**config.mk**
```make
export PLATFORM = asap7
export DESIGN_NAME = prgrm_cnt_stk
export DESIGN_NICKNAME = d
export VERILOG_FILES = /design/src/rtl/prgrm_cnt_stk.sv
export SDC_FILE = /design/constraint.sdc
export NUM_CORES = 1
export LEC_CHECK = 0
export ABC_AREA = 1
export BUFFER_PORTS_ARGS = -buffer_cell BUFx2_ASAP7_75t_R
export CAP_MARGIN = 30
export CORE_MARGIN = 1
export CORE_UTILIZATION = 47
export CORNER = WC
export DETAILED_ROUTE_END_ITERATION = 8
export HOLD_SLACK_MARGIN = 15.0
export PLACE_DENSITY_LB_ADDON = 0.25
export SETUP_SLACK_MARGIN = 40.0
export SYNTH_ARGS = -nofsm -noshare
export SYNTH_HDL_FRONTEND = slang
export SYNTH_SLANG_ARGS = --single-unit
```
**constraint.sdc**
```tcl
# times in ps, capacitances in fF
create_clock -name clk -period 636 [get_ports clk]
set_input_delay 95.4 -clock clk [delete_from_list [all_inputs] [get_ports clk]]
set_output_delay 95.4 -clock clk [all_outputs]
set_load 1 [all_outputs]
```
**src/rtl/prgrm_cnt_stk.sv**
```systemverilog
// Fetch-stage program counter with a return-address LIFO; single-cycle update, stall freezes all state.
// No valid/ready handshake: strobes are one-hot by contract and resolved by fixed priority.
`timescale 1ns/1ps

module prgrm_cnt_stk #(
  parameter  int ADDR_W    = 8,
  parameter  int STK_DEPTH = 8,
  localparam int DEPTH_W   = $clog2(STK_DEPTH + 1)
) (
  input  logic               clk,
  input  logic               reset,
  input  logic               stall,
  input  logic               incrmnt_pc,
  input  logic               ld_brnch_addr,
  input  logic               ld_rel_addr,
  input  logic               call,
  input  logic               rtn,
  input  logic               clr_err,
  input  logic [ADDR_W-1:0]  imm_addr,
  input  logic [ADDR_W-1:0]  rel_offset,
  output logic [ADDR_W-1:0]  pc,
  output logic [ADDR_W-1:0]  tos,
  output logic [DEPTH_W-1:0] stk_depth,
  output logic               stk_empty,
  output logic               stk_full,
  output logic               stk_ovf,
  output logic               stk_unf
);

  localparam int IDX_W = (STK_DEPTH > 1) ? $clog2(STK_DEPTH) : 1;

  logic [ADDR_W-1:0]  stk_mem [STK_DEPTH];
  logic [ADDR_W-1:0]  pc_inc;
  logic [ADDR_W-1:0]  pc_nxt;
  logic [DEPTH_W-1:0] depth_nxt;
  logic [DEPTH_W-1:0] depth_m1;
  logic [IDX_W-1:0]   push_idx;
  logic [IDX_W-1:0]   top_idx;
  logic               ovf_nxt;
  logic               unf_nxt;
  logic               push;

  assign pc_inc    = pc + ADDR_W'(1);
  assign depth_m1  = stk_depth - DEPTH_W'(1);
  assign top_idx   = depth_m1[IDX_W-1:0];
  assign push_idx  = stk_depth[IDX_W-1:0];
  assign stk_empty = (stk_depth == '0);
  assign stk_full  = (stk_depth == DEPTH_W'(STK_DEPTH));
  assign tos       = stk_empty ? '0 : stk_mem[top_idx];

  // Error flags clear first so a same-cycle overflow/underflow event overrides clr_err.
  always_comb begin
    pc_nxt    = pc;
    depth_nxt = stk_depth;
    ovf_nxt   = stk_ovf;
    unf_nxt   = stk_unf;
    push      = 1'b0;
    if (!stall) begin
      if (clr_err) begin
        ovf_nxt = 1'b0;
        unf_nxt = 1'b0;
      end
      if (rtn) begin
        if (stk_empty) begin
          unf_nxt = 1'b1;
        end else begin
          pc_nxt    = stk_mem[top_idx];
          depth_nxt = depth_m1;
        end
      end else if (call) begin
        if (stk_full) begin
          ovf_nxt = 1'b1;
        end else begin
          push      = 1'b1;
          pc_nxt    = imm_addr;
          depth_nxt = stk_depth + DEPTH_W'(1);
        end
      end else if (ld_brnch_addr) begin
        pc_nxt = imm_addr;
      end else if (ld_rel_addr) begin
        pc_nxt = pc + rel_offset;
      end else if (incrmnt_pc) begin
        pc_nxt = pc_inc;
      end
    end
  end

  always_ff @(posedge clk or posedge reset) begin
    if (reset) begin
      pc        <= '0;
      stk_depth <= '0;
      stk_ovf   <= 1'b0;
      stk_unf   <= 1'b0;
      for (int i = 0; i < STK_DEPTH; i++) stk_mem[i] <= '0;
    end else begin
      pc        <= pc_nxt;
      stk_depth <= depth_nxt;
      stk_ovf   <= ovf_nxt;
      stk_unf   <= unf_nxt;
      if (push) stk_mem[push_idx] <= pc_inc;
    end
  end

endmodule

```
==> results of run 1 <==
==> critical path: stages, from the launching register on <==
cell and delay [ps]:
DFFASRHQNx1 116, BUFx3 45, NAND2x2 28, XOR2x2 51, BUFx6f 34, OR5x1 69
AND3x1 33, BUFx3 29
==> per-layer routing <==
metal  GRT usage (%)  routed length [um]  vias up
M2              23.8                 647     3089
M7                 0                   0        -
M1                 -                   -     2066
M3              18.6                 796      355
M5              2.90                  44        0
M4              1.82                 159       40
M6                 0                   0        0
==> logic make-up after synthesis <==
family / share of synthesized area [%]
compound gates: 22.3
buf+inv: 7.86
xor+xnor: 3.48
flops: 40.1
simple gates: 26.0
other cells: 0.0593
fa+ha+maj: 0.277
==> registers in the layout, summed over array words and instances, names as in the netlist <==
| name | flops |
|---|---|
| stk_depth | 4 |
| stk_mem | 64 |
| stk_unf | 1 |
| pc | 8 |
| stk_ovf | 1 |
==> timing repair <==
item | in CTS | in global routing
pin swaps | 6 | 10
cloned | 0 | 1
hold endpoints to repair | 0 | 0
setup buffers | 14 | 8
setup endpoints to repair | 8 | 8
resized for setup | 11 | 16
==> power groups by stage <==
stage,sequential [mW],combinational (mW),clock (mW)
6_report,0.228,0.484,0.0661
5_1_grt,0.231,0.507,0.0704
4_1_cts,0.227,0.461,0.0670
3_5_place_dp,0.234,0.426,0
3_3_place_gp,0.233,0.422,0
2_1_floorplan,0.222,0.357,0
==> metrics by stage <==
stage / setup slack [ps] / hold slack (ps)
after detailed placement: 82.5 / 99.4
after floorplan: 138 / 95.2
after global routing: 22.8 / 35.0
final: 39.8 / 37.9
after global placement: 92.4 / 99.2
after CTS: 32.1 / 35.9
==> worst min-delay path by stage <==
| stage | cells past startpoint | start | slack (ps) | endpoint |
|---|---|---|---|---|
| after global placement | 2 | stk_mem[38]$_DFFE_PP0P_ | 99 | stk_mem[38]$_DFFE_PP0P_ |
| after CTS | 3 | imm_addr[3] | 36 | pc[3]$_DFFE_PP0P_ |
| after detailed placement | 2 | stk_mem[46]$_DFFE_PP0P_ | 99 | stk_mem[46]$_DFFE_PP0P_ |
| after global routing | 3 | imm_addr[3] | 35 | pc[3]$_DFFE_PP0P_ |
| final | 3 | imm_addr[3] | 38 | pc[3]$_DFFE_PP0P_ |
| after floorplan | 2 | stk_mem[46]$_DFFE_PP0P_ | 95 | stk_mem[46]$_DFFE_PP0P_ |
==> layout make-up <==
| cell class | count | share of cell area, % |
|---|---|---|
| multi-input combinational | 382 | 44.8 |
| clock inverter | 3 | 0.287 |
| timing repair buffer | 81 | 7.96 |
| clock buffer | 11 | 1.38 |
| sequential | 78 | 34.2 |
| tie | 78 | 3.94 |
| tap | 92 | 3.10 |
| inverter | 80 | 4.38 |
==> layout by cell type, fill, tap and decap left out, drive strengths merged, types with 19 or more instances in the layout <==
cell	n
NAND2	45
AND2	19
AOI21	21
OAI21	20
INV	83
DFFASRHQN	78
AND3	28
BUF	92
NOR2	70
AO21	78
TIEHI	78
OR3	30
==> summary.md, run 1 <==
| Metric | Value |
|---|---|
| I/O Buffers | 48 |
| Tmin final | 596 ps |
| Clk pwr share | 8.5% |
| GRT overflow | 0 |
| # IOs | 49 |
| CP endpoint kind | output pin |
| Final Instance Area | 86.5 sq um |
| Drt drc | 0 |
| Peak supply drop | 2.24 mV |
| Unrepaired setup endpoints after global routing | yes |
| Predominant post-synthesis flop cell | DFFASRHQNx1 |
| Layout area overhead | 17.2% |
| Post-synth top cells | AO21x1 (78), DFFASRHQNx1 (78), INVx1 (69) |
| Final core utilization | 55.8% |
| ANT nets after route | 0 |
| Synth area leaders | DFFASRHQNx1 (40%), AO21x1 (9.2%), NOR2x1 (7.6%) |
| FF-to-FF End | stk_mem[39]$_DFFE_PP0P_ |
| Critical path launch point | stk_depth[1]$_DFFE_PP0P_ |
| Worst reg-to-reg setup slack | 77 ps |
| CP max FO | 8 |
| Asr flop ratio synth | 100% |
| NetSw | 329 uW |
| Fmax achieved | 1.68 GHz |
| Core area | 155 sq um |
| # rows | 46 |
| Reg2reg start | stk_depth[0]$_DFFE_PP0P_ |
| Switching share of power | 42.3% |
| CTS sink count | 78 |
| Avg Cell Area, Syn | 0.131 sq um |
| Global-route wire length before repair | 2570 um |
| Register area share after synthesis | 40.1% |
| Cells after synthesis | 564 |
| Worst setup endpoint | tos[2] |
| Worst EP required | 541 ps |
| Final Power | 778 uW |
| Die X | 14.5 um |
| Synth top area share | 40.1% |
| Clock Latency Late Sink | 94 ps |
| Vias in the first global route | 5004 |
| Yosys warning count | 1 |
| Post-synth top area cell | DFFASRHQNx1 |
| R2r worst-path depth | 11 |
| Sequential cell area | 29.6 sq um |
| Die area | 211 sq um |
| Ant diodes | 0 |
| Hold Crit Class | input port to flop |
| Cts bufs inserted | 9 |
| Pleak | 794 nW |
| Slew headroom | 29.8% |
| Non-filler cells, final | 805 |
| Die Height | 14.5 um |
| Wire per inst | 2.05 um |
| Hold Buf Count CTS | 0 |
| Crit path kind | flop to output pin |
| Synth cell types | 35 |
| DRT iter0 DRCs | 133 |
| Dpl cells | 768 |
| Largest net degree at the start of global routing | 50 |
| Via count | 5550 |
| Ratio of cells with drive above 1 in the final layout | 24.4% |
| CTS tree | built |
| CP arrival | 501 ps |
| Placed inst area | 82.1 sq um |
| Footprint of the multi-input gates | 38.7 sq um |
| Slew @ Worst Pin | 225 ps |
| Total GRT Usage | 9.64% |
| Max-cap viol count | 0 |
| Routability congestion estimate from global placement | 0.618 |
| First drt pass iteration count | 2 |
| Clock Tree Root | BUFx4 |
| Initial core utilization | 47.6% |
| DP HPWL | 1200 um |
| Vias per cell | 6.89 |
| Final WL | 1650 um |
| Final period util | 93.7% |
| Clock Path Buffers | 2 |
| Fin. max-slew vios | 0 |
| Startpoint types | flop |
| Final hold vios | 0 |
| Synthesized area | 73.8 sq um |
| Synthesized flop and latch total | 78 |
| Fin nets | 736 |
| Maximum level of the CTS H-tree | 3 |
| Clock transition at path regs | 35 ps |
| Gate power share | 62.2% |
| Internal | 448 uW |
| Filler cells | 806 |
| PD cells | 8990 mW/mm^2 |
| Final setup viols | 0 |
| Final setup TNS | 0 ps |
| Share of total power in sequential cells | 29.3% |
| Status | finished, final reports clean |
| Final Skew | 6.14 ps |
No activity file was read; power rests on OpenSTA's default activity.
==> run 2: changes to the inputs <==
==> constraint.sdc (replaced) <==
# times in ps, capacitances in fF
create_clock -name clk -period 480 [get_ports clk]
set_input_delay 72 -clock clk [delete_from_list [all_inputs] [get_ports clk]]
set_output_delay 72 -clock clk [all_outputs]
set_load 1 [all_outputs]
==> summary.md, run 2 (synthesis results as in run 1) <==
| Metric | Value |
|---|---|
| Clock transition at path regs | 36 ps (about the same) |
| Peak supply drop | 3.82 mV (+70%) |
| Vias in the first global route | 5549 (+11%) |
| Final setup viols | 69 (+69) |
| I/O Buffers | 48 (unchanged) |
| CP arrival | 482 ps (-19 ps) |
| First drt pass iteration count | 4 (+2) |
| Commonest cells after routing, fill and taps aside | BUFx2 (88), DFFASRHQNx1 (78), TIEHIx1 (78) |
| Delay-heaviest family, CP | buffers and inverters |
| DP HPWL | 1300 um (+8.5%) |
| Startpoint types | flop |
| Hold Crit Class | input port to flop |
| Final Skew | 7.31 ps (+1.17 ps) |
| Filler cells | 772 (-4.2%) |
| CTS sink count | 78 (unchanged) |
| Slew @ Worst Pin | 164 ps (-60.7 ps) |
| Unrepaired setup endpoints after global routing | yes |
| Slew headroom | 48.7% (+19 points) |
| Fin. max-slew vios | 0 (unchanged) |
| Global-route wire length before repair | 2830 um (+10%) |
| Final hold vios | 0 (unchanged) |
| Failing checks | negative setup slack |
| Final period util | 115% |
| Clock Latency Late Sink | 95 ps (about the same) |
| GRT overflow | 0 (unchanged) |
| PD cells | 11600 mW/mm^2 (+28%) |
| CP max FO | 5 (-3) |
| Largest register FFs | 64 (unchanged) |
| Wire per inst | 2.12 um (+3.3%) |
| Max-cap viol count | 0 (unchanged) |
| Routability congestion estimate from global placement | 0.571 (-7.6%) |
| Ratio of cells with drive above 1 in the final layout | 32.6% (+8.2 points) |
| Critical Path Max Stage Delay | 103 ps (-13 ps) |
| Clock Tree Root | BUFx4 |
| ANT nets after route | 0 (unchanged) |
| Hold Slack | 25.1 ps (-12.8 ps) |
| CTS tree | built |
| Commonest non-fill, non-tap cell in the layout | BUFx2 |
| Tmin final | 554 ps |
| Final setup margin | -73.7 ps (-114 ps) |
| Ant diodes | 0 (unchanged) |
| Final WL | 1840 um (+12%) |
| Worst EP required | 408 ps (-133 ps) |
| Crit path kind | flop to output pin |
| Pleak | 1040 nW (+31%) |
| Drt drc | 0 (unchanged) |
| Clock Path Buffers | 2 (unchanged) |
| Maximum level of the CTS H-tree | 3 (unchanged) |
| Top reg by flops | stk_mem |
| Vias per cell | 6.89 (about the same) |
| Cts bufs inserted | 9 (unchanged) |
| DRT iter0 DRCs | 96 (-28%) |
| Die area | 211 sq um (unchanged) |
| Largest net degree at the start of global routing | 51 (+2.0%) |
| Die Height | 14.5 um (unchanged) |
| Fmax achieved | 1.81 GHz |
| Top Registers | stk_mem x64, pc x8, stk_depth x4 |
| Fin nets | 800 (+8.7%) |
| CP endpoint kind | output pin |
| Core area | 155 sq um (unchanged) |
| Worst path bufs/invs | 3 (unchanged) |
| Via count | 5989 (+7.9%) |
| Die X | 14.5 um (unchanged) |
| Final core utilization | 61.3% (+5.5 points) |
| # rows | 46 (unchanged) |
| Status | finished, violations left |
| # IOs | 49 (unchanged) |
| Initial core utilization | 47.6% (unchanged) |
| CP max stage cell | DFFASRHQNx1 |
| Layout area overhead | 28.8% |
| Total GRT Usage | 10.8% (+1.1 points) |
| Cell breakdown of the critical path | BUFx3 -> NOR2x1 -> INVx2 -> NAND2x2 -> OA21x2 -> OAI21x1 -> OA21x2 -> NOR2x1 -> BUFx2 |
==> run 2: timing repair <==
| item | in CTS | in global routing |
|---|---|---|
| cloned | 5 | 1 |
| setup buffers | 45 | 9 |
| gates resized for setup | 84 | 23 |
| endpoints found under the hold margin | 29 | 1 |
| setup endpoints to repair | 72 | 77 |
| hold buffers | 2 | 1 |
| pin swaps | 21 | 17 |
==> run 2: power breakdown <==
part | switching, mW | total [mW] | leakage (nW) | internal, mW
logic | 0.358 | 0.699 | 823 | 0.340
clock network | 0.0519 | 0.0980 | 28.9 | 0.0460
registers | 0.0508 | 0.301 | 191 | 0.250
==> run 2: layout make-up <==
type | count | area, sq um | area share, %
Clock buffer | 12 | 1.47 | 1.55
Inverter | 80 | 4.21 | 4.43
Timing Repair Buffer | 142 | 13.5 | 14.2
Clock inverter | 2 | 0.190 | 0.199
Tap cell | 92 | 2.68 | 2.82
Multi-Input combinational cell | 384 | 39.9 | 42.0
Sequential cell | 78 | 29.6 | 31.1
Tie cell | 78 | 3.41 | 3.59
Timing Repair inverter | 1 | 0.0583 | 0.0614
==> run 2: worst paths after layout <==
kind / start / endpoint / slack, ps / depth (start not counted)
setup reg to reg: stk_depth[0]$_DFFE_PP0P_ / stk_mem[42]$_DFFE_PP0P_ / -44 / 13
max in group asynchronous: reset / stk_mem[32]$_DFFE_PP0P_ / 297 / 4
setup / recovery: stk_depth[0]$_DFFE_PP0P_ / tos[5] / -74 / 9
min in group asynchronous: reset / stk_ovf$_DFFE_PP0N_ / 27 / 3
hold reg to reg: stk_unf$_DFFE_PP0N_ / stk_unf$_DFFE_PP0N_ / 101 / 2
hold / removal: stall / stk_ovf$_DFFE_PP0N_ / 25 / 3
==> run 2: tightest hold or removal path: stages <==
cell	delay, ps
BUFx2	23
INVx1	17
AO22x1	33
==> run 2: metal layers <==
layer  global-route usage [%]  vias up  wire [um]
M7                          0        -          0
M3                       21.5      462        923
M1                          -     2195          -
M5                       3.23        0         53
M4                       2.38       58        207
M2                       25.3     3274        653
M6                          0        0          0
==> run 2: through the flow <==
step,std cells,setup TNS (ps),instance area (sq um),total power [mW],setup slack [ps]
6_report,869,-1861,95.0,1.10,-73.7
5_1_grt,869,-2485,95.0,1.13,-84.7
4_1_cts,858,-485,93.2,1.07,-65.4
3_5_place_dp,792,-115,84.4,0.897,-26.2
3_3_place_gp,792,-40.0,84.4,0.891,-15.5
2_1_floorplan,641,0,77.6,0.775,18.7
==> run 3: changes to the inputs <==
--- a/config.mk
+++ b/config.mk
@@ -14,7 +14,7 @@
 export DETAILED_ROUTE_END_ITERATION = 8
 export HOLD_SLACK_MARGIN = 15.0
 export PLACE_DENSITY_LB_ADDON = 0.25
-export SETUP_SLACK_MARGIN = 40.0
+export SETUP_SLACK_MARGIN = 30.0
 export SYNTH_ARGS = -nofsm -noshare
 export SYNTH_HDL_FRONTEND = slang
 export SYNTH_SLANG_ARGS = --single-unit
==> constraint.sdc (replaced) <==
# times in ps, capacitances in fF
create_clock -name clk -period 710 [get_ports clk]
set_input_delay 106.5 -clock clk [delete_from_list [all_inputs] [get_ports clk]]
set_output_delay 106.5 -clock clk [all_outputs]
set_load 1 [all_outputs]
==> summary.md, run 3 (synthesis results as in run 1) <==
| Metric | Value |
|---|---|
| Status | finished, final reports clean |
| Clock transition at path regs | 37 ps (about the same) |
| Global-route M3 utilization | 18.5% (-3.0 points) |
| Fin. max-slew vios | 0 (unchanged) |
| Commonest cells after routing, fill and taps aside | AO21x1 (78), DFFASRHQNx1 (78), TIEHIx1 (78) |
| Largest net degree at the start of global routing | 43 (-16%) |
| Post_cts resized | 0 (-100%) |
| GRT busiest layer | M2 |
| CTS sink count | 78 (unchanged) |
| Layout area overhead | 14.5% |
| DP HPWL | 1220 um (-6.3%) |
| Cts bufs inserted | 9 (unchanged) |
| Hold Slack | 45.9 ps (+20.8 ps) |
| Final Instance Area | 84.5 sq um (-11%) |
| CP arrival | 549 ps (+67 ps) |
| Clock Path Buffers | 2 (unchanged) |
| # rows | 46 (unchanged) |
| CP max FO | 18 (+13) |
| Via count | 5535 (-7.6%) |
| Worst path bufs/invs | 4 (+1) |
| Largest register FFs | 64 (unchanged) |
| Final period util | 92.3% |
| Cell breakdown of the critical path | BUFx3 -> INVx2 -> BUFx2 -> OR3x1 -> AND4x1 -> NAND2x1 -> NAND2x1 -> NOR2x1 -> BUFx2 |
| Fin nets | 722 (-9.8%) |
| Worst EP required | 604 ps (+196 ps) |
| Routability congestion estimate from global placement | 0.638 (+12%) |
| Pleak | 753 nW (-28%) |
| Vias per cell | 6.98 (+1.3%) |
| Vias in the first global route | 4870 (-12%) |
| Clock Latency Late Sink | 95 ps (about the same) |
| Top Registers | stk_mem x64, pc x8, stk_depth x4 |
| Startpoint types | flop |
| Final setup TNS | 0 ps (+1861 ps) |
| Wire per inst | 2.06 um (-2.7%) |
| Initial core utilization | 47.6% (unchanged) |
| DRT iter0 DRCs | 107 (+11%) |
| Peak supply drop | 1.69 mV (-56%) |
| CP max stage cell | DFFASRHQNx1 |
| ANT nets after route | 0 (unchanged) |
| M3 Wirelength | 782 um (-15%) |
| PD cells | 7880 mW/mm^2 (-32%) |
| Final Skew | 7.14 ps (-0.166 ps) |
| Tmin final | 655 ps |
| Clock Tree Root | BUFx4 |
| Critical Path Max Stage Delay | 127 ps (+24 ps) |
| Hold Crit Class | input port to async pin |
| Delay-heaviest family, CP | buffers and inverters |
| M4 wire len | 161 um (-22%) |
| Worst reg-to-reg setup slack | 184 ps (+228 ps) |
| Global-route track usage on M4 | 2.35% (-0.038 points) |
| Crit path kind | flop to output pin |
| WL M2 | 644 um (-1.4%) |
| CTS tree | built |
| Final setup viols | 0 (-100%) |
| Die area | 211 sq um (unchanged) |
| # IOs | 49 (unchanged) |
| CP endpoint kind | output pin |
| Slew headroom | 32.5% (-16 points) |
| Slew @ Worst Pin | 216 ps (+51.8 ps) |
| Final core utilization | 54.6% (-6.8 points) |
| Final WL | 1630 um (-11%) |
| M2 Use GR | 23.4% (-1.9 points) |
| Placed inst area | 82.0 sq um (-2.9%) |
| Hold Buf Count CTS | 0 (-2) |
| Top reg by flops | stk_mem |
| First drt pass iteration count | 4 (unchanged) |
| Die X | 14.5 um (unchanged) |
| Die Height | 14.5 um (unchanged) |
| Ratio of cells with drive above 1 in the final layout | 22.5% (-10 points) |
| Fmax achieved | 1.53 GHz |
| I/O Buffers | 48 (unchanged) |
| Drt drc | 0 (unchanged) |
| Max-cap viol count | 0 (unchanged) |
| Final hold vios | 0 (unchanged) |
| Global-route wire length before repair | 2550 um (-9.7%) |
| Unrepaired setup endpoints after global routing | no |
| Total GRT Usage | 9.64% (-1.1 points) |
| Ant diodes | 0 (unchanged) |
| GRT overflow | 0 (unchanged) |
| Core area | 155 sq um (unchanged) |
| Maximum level of the CTS H-tree | 3 (unchanged) |
[run 3: changes by cell type in the layout (fill, tap and decap cells not counted), sizes merged]
cell  change
INV       +1
BUF      -74
AND2      -1
NOR2      -2
[run 3: where the power goes]
group | internal, mW | switching [mW]
Combinational | 0.178 | 0.217
Clock | 0.0295 | 0.0364
Sequential | 0.169 | 0.0346
[run 3: worst paths after layout]
check	startpoint	end	cells after the start
min reg2reg	stk_unf$_DFFE_PP0N_	stk_unf$_DFFE_PP0N_	2
max	stk_depth[0]$_DFFE_PP0P_	tos[7]	9
max in group asynchronous	reset	stk_mem[49]$_DFFE_PP0P_	3
min in group clk	clr_err	stk_unf$_DFFE_PP0N_	3
min	reset	stk_mem[4]$_DFFE_PP0P_	2
max reg2reg	stk_depth[0]$_DFFE_PP0P_	pc[7]$_DFFE_PP0P_	8
[run 3: what timing repair did]
| item | in CTS | in global routing |
|---|---|---|
| pin swaps | 0 | 1 |
| endpoints found under the setup margin | 5 | 2 |
| setup buffers | 6 | 5 |
[run 3: stage by stage]
stage	total power, mW	setup slack [ps]	std cells
final	0.666	54.5	793
after global routing	0.692	30.8	793
after floorplan	0.519	201	641
after global placement	0.586	124	766
after detailed placement	0.590	113	766
after CTS	0.660	34.1	788
[run 3: layer usage]
metal	up-vias	share of wire (%)
M7	-	0
M5	0	2.7
M6	0	0
M3	338	48
M2	3109	39
M1	2039	-
M4	49	9.9
[run 3: area by class of cell]
cell class              count  area (sq um)
well taps                  92          2.68
flip-flops and latches     78          29.6
fillers                   885          70.4
tie cells                  78          3.41
multi-input cells         381          38.4
inverters                  80          3.75
clock inverters             4         0.350
repair buffers             68          5.02
clock buffers              12          1.37
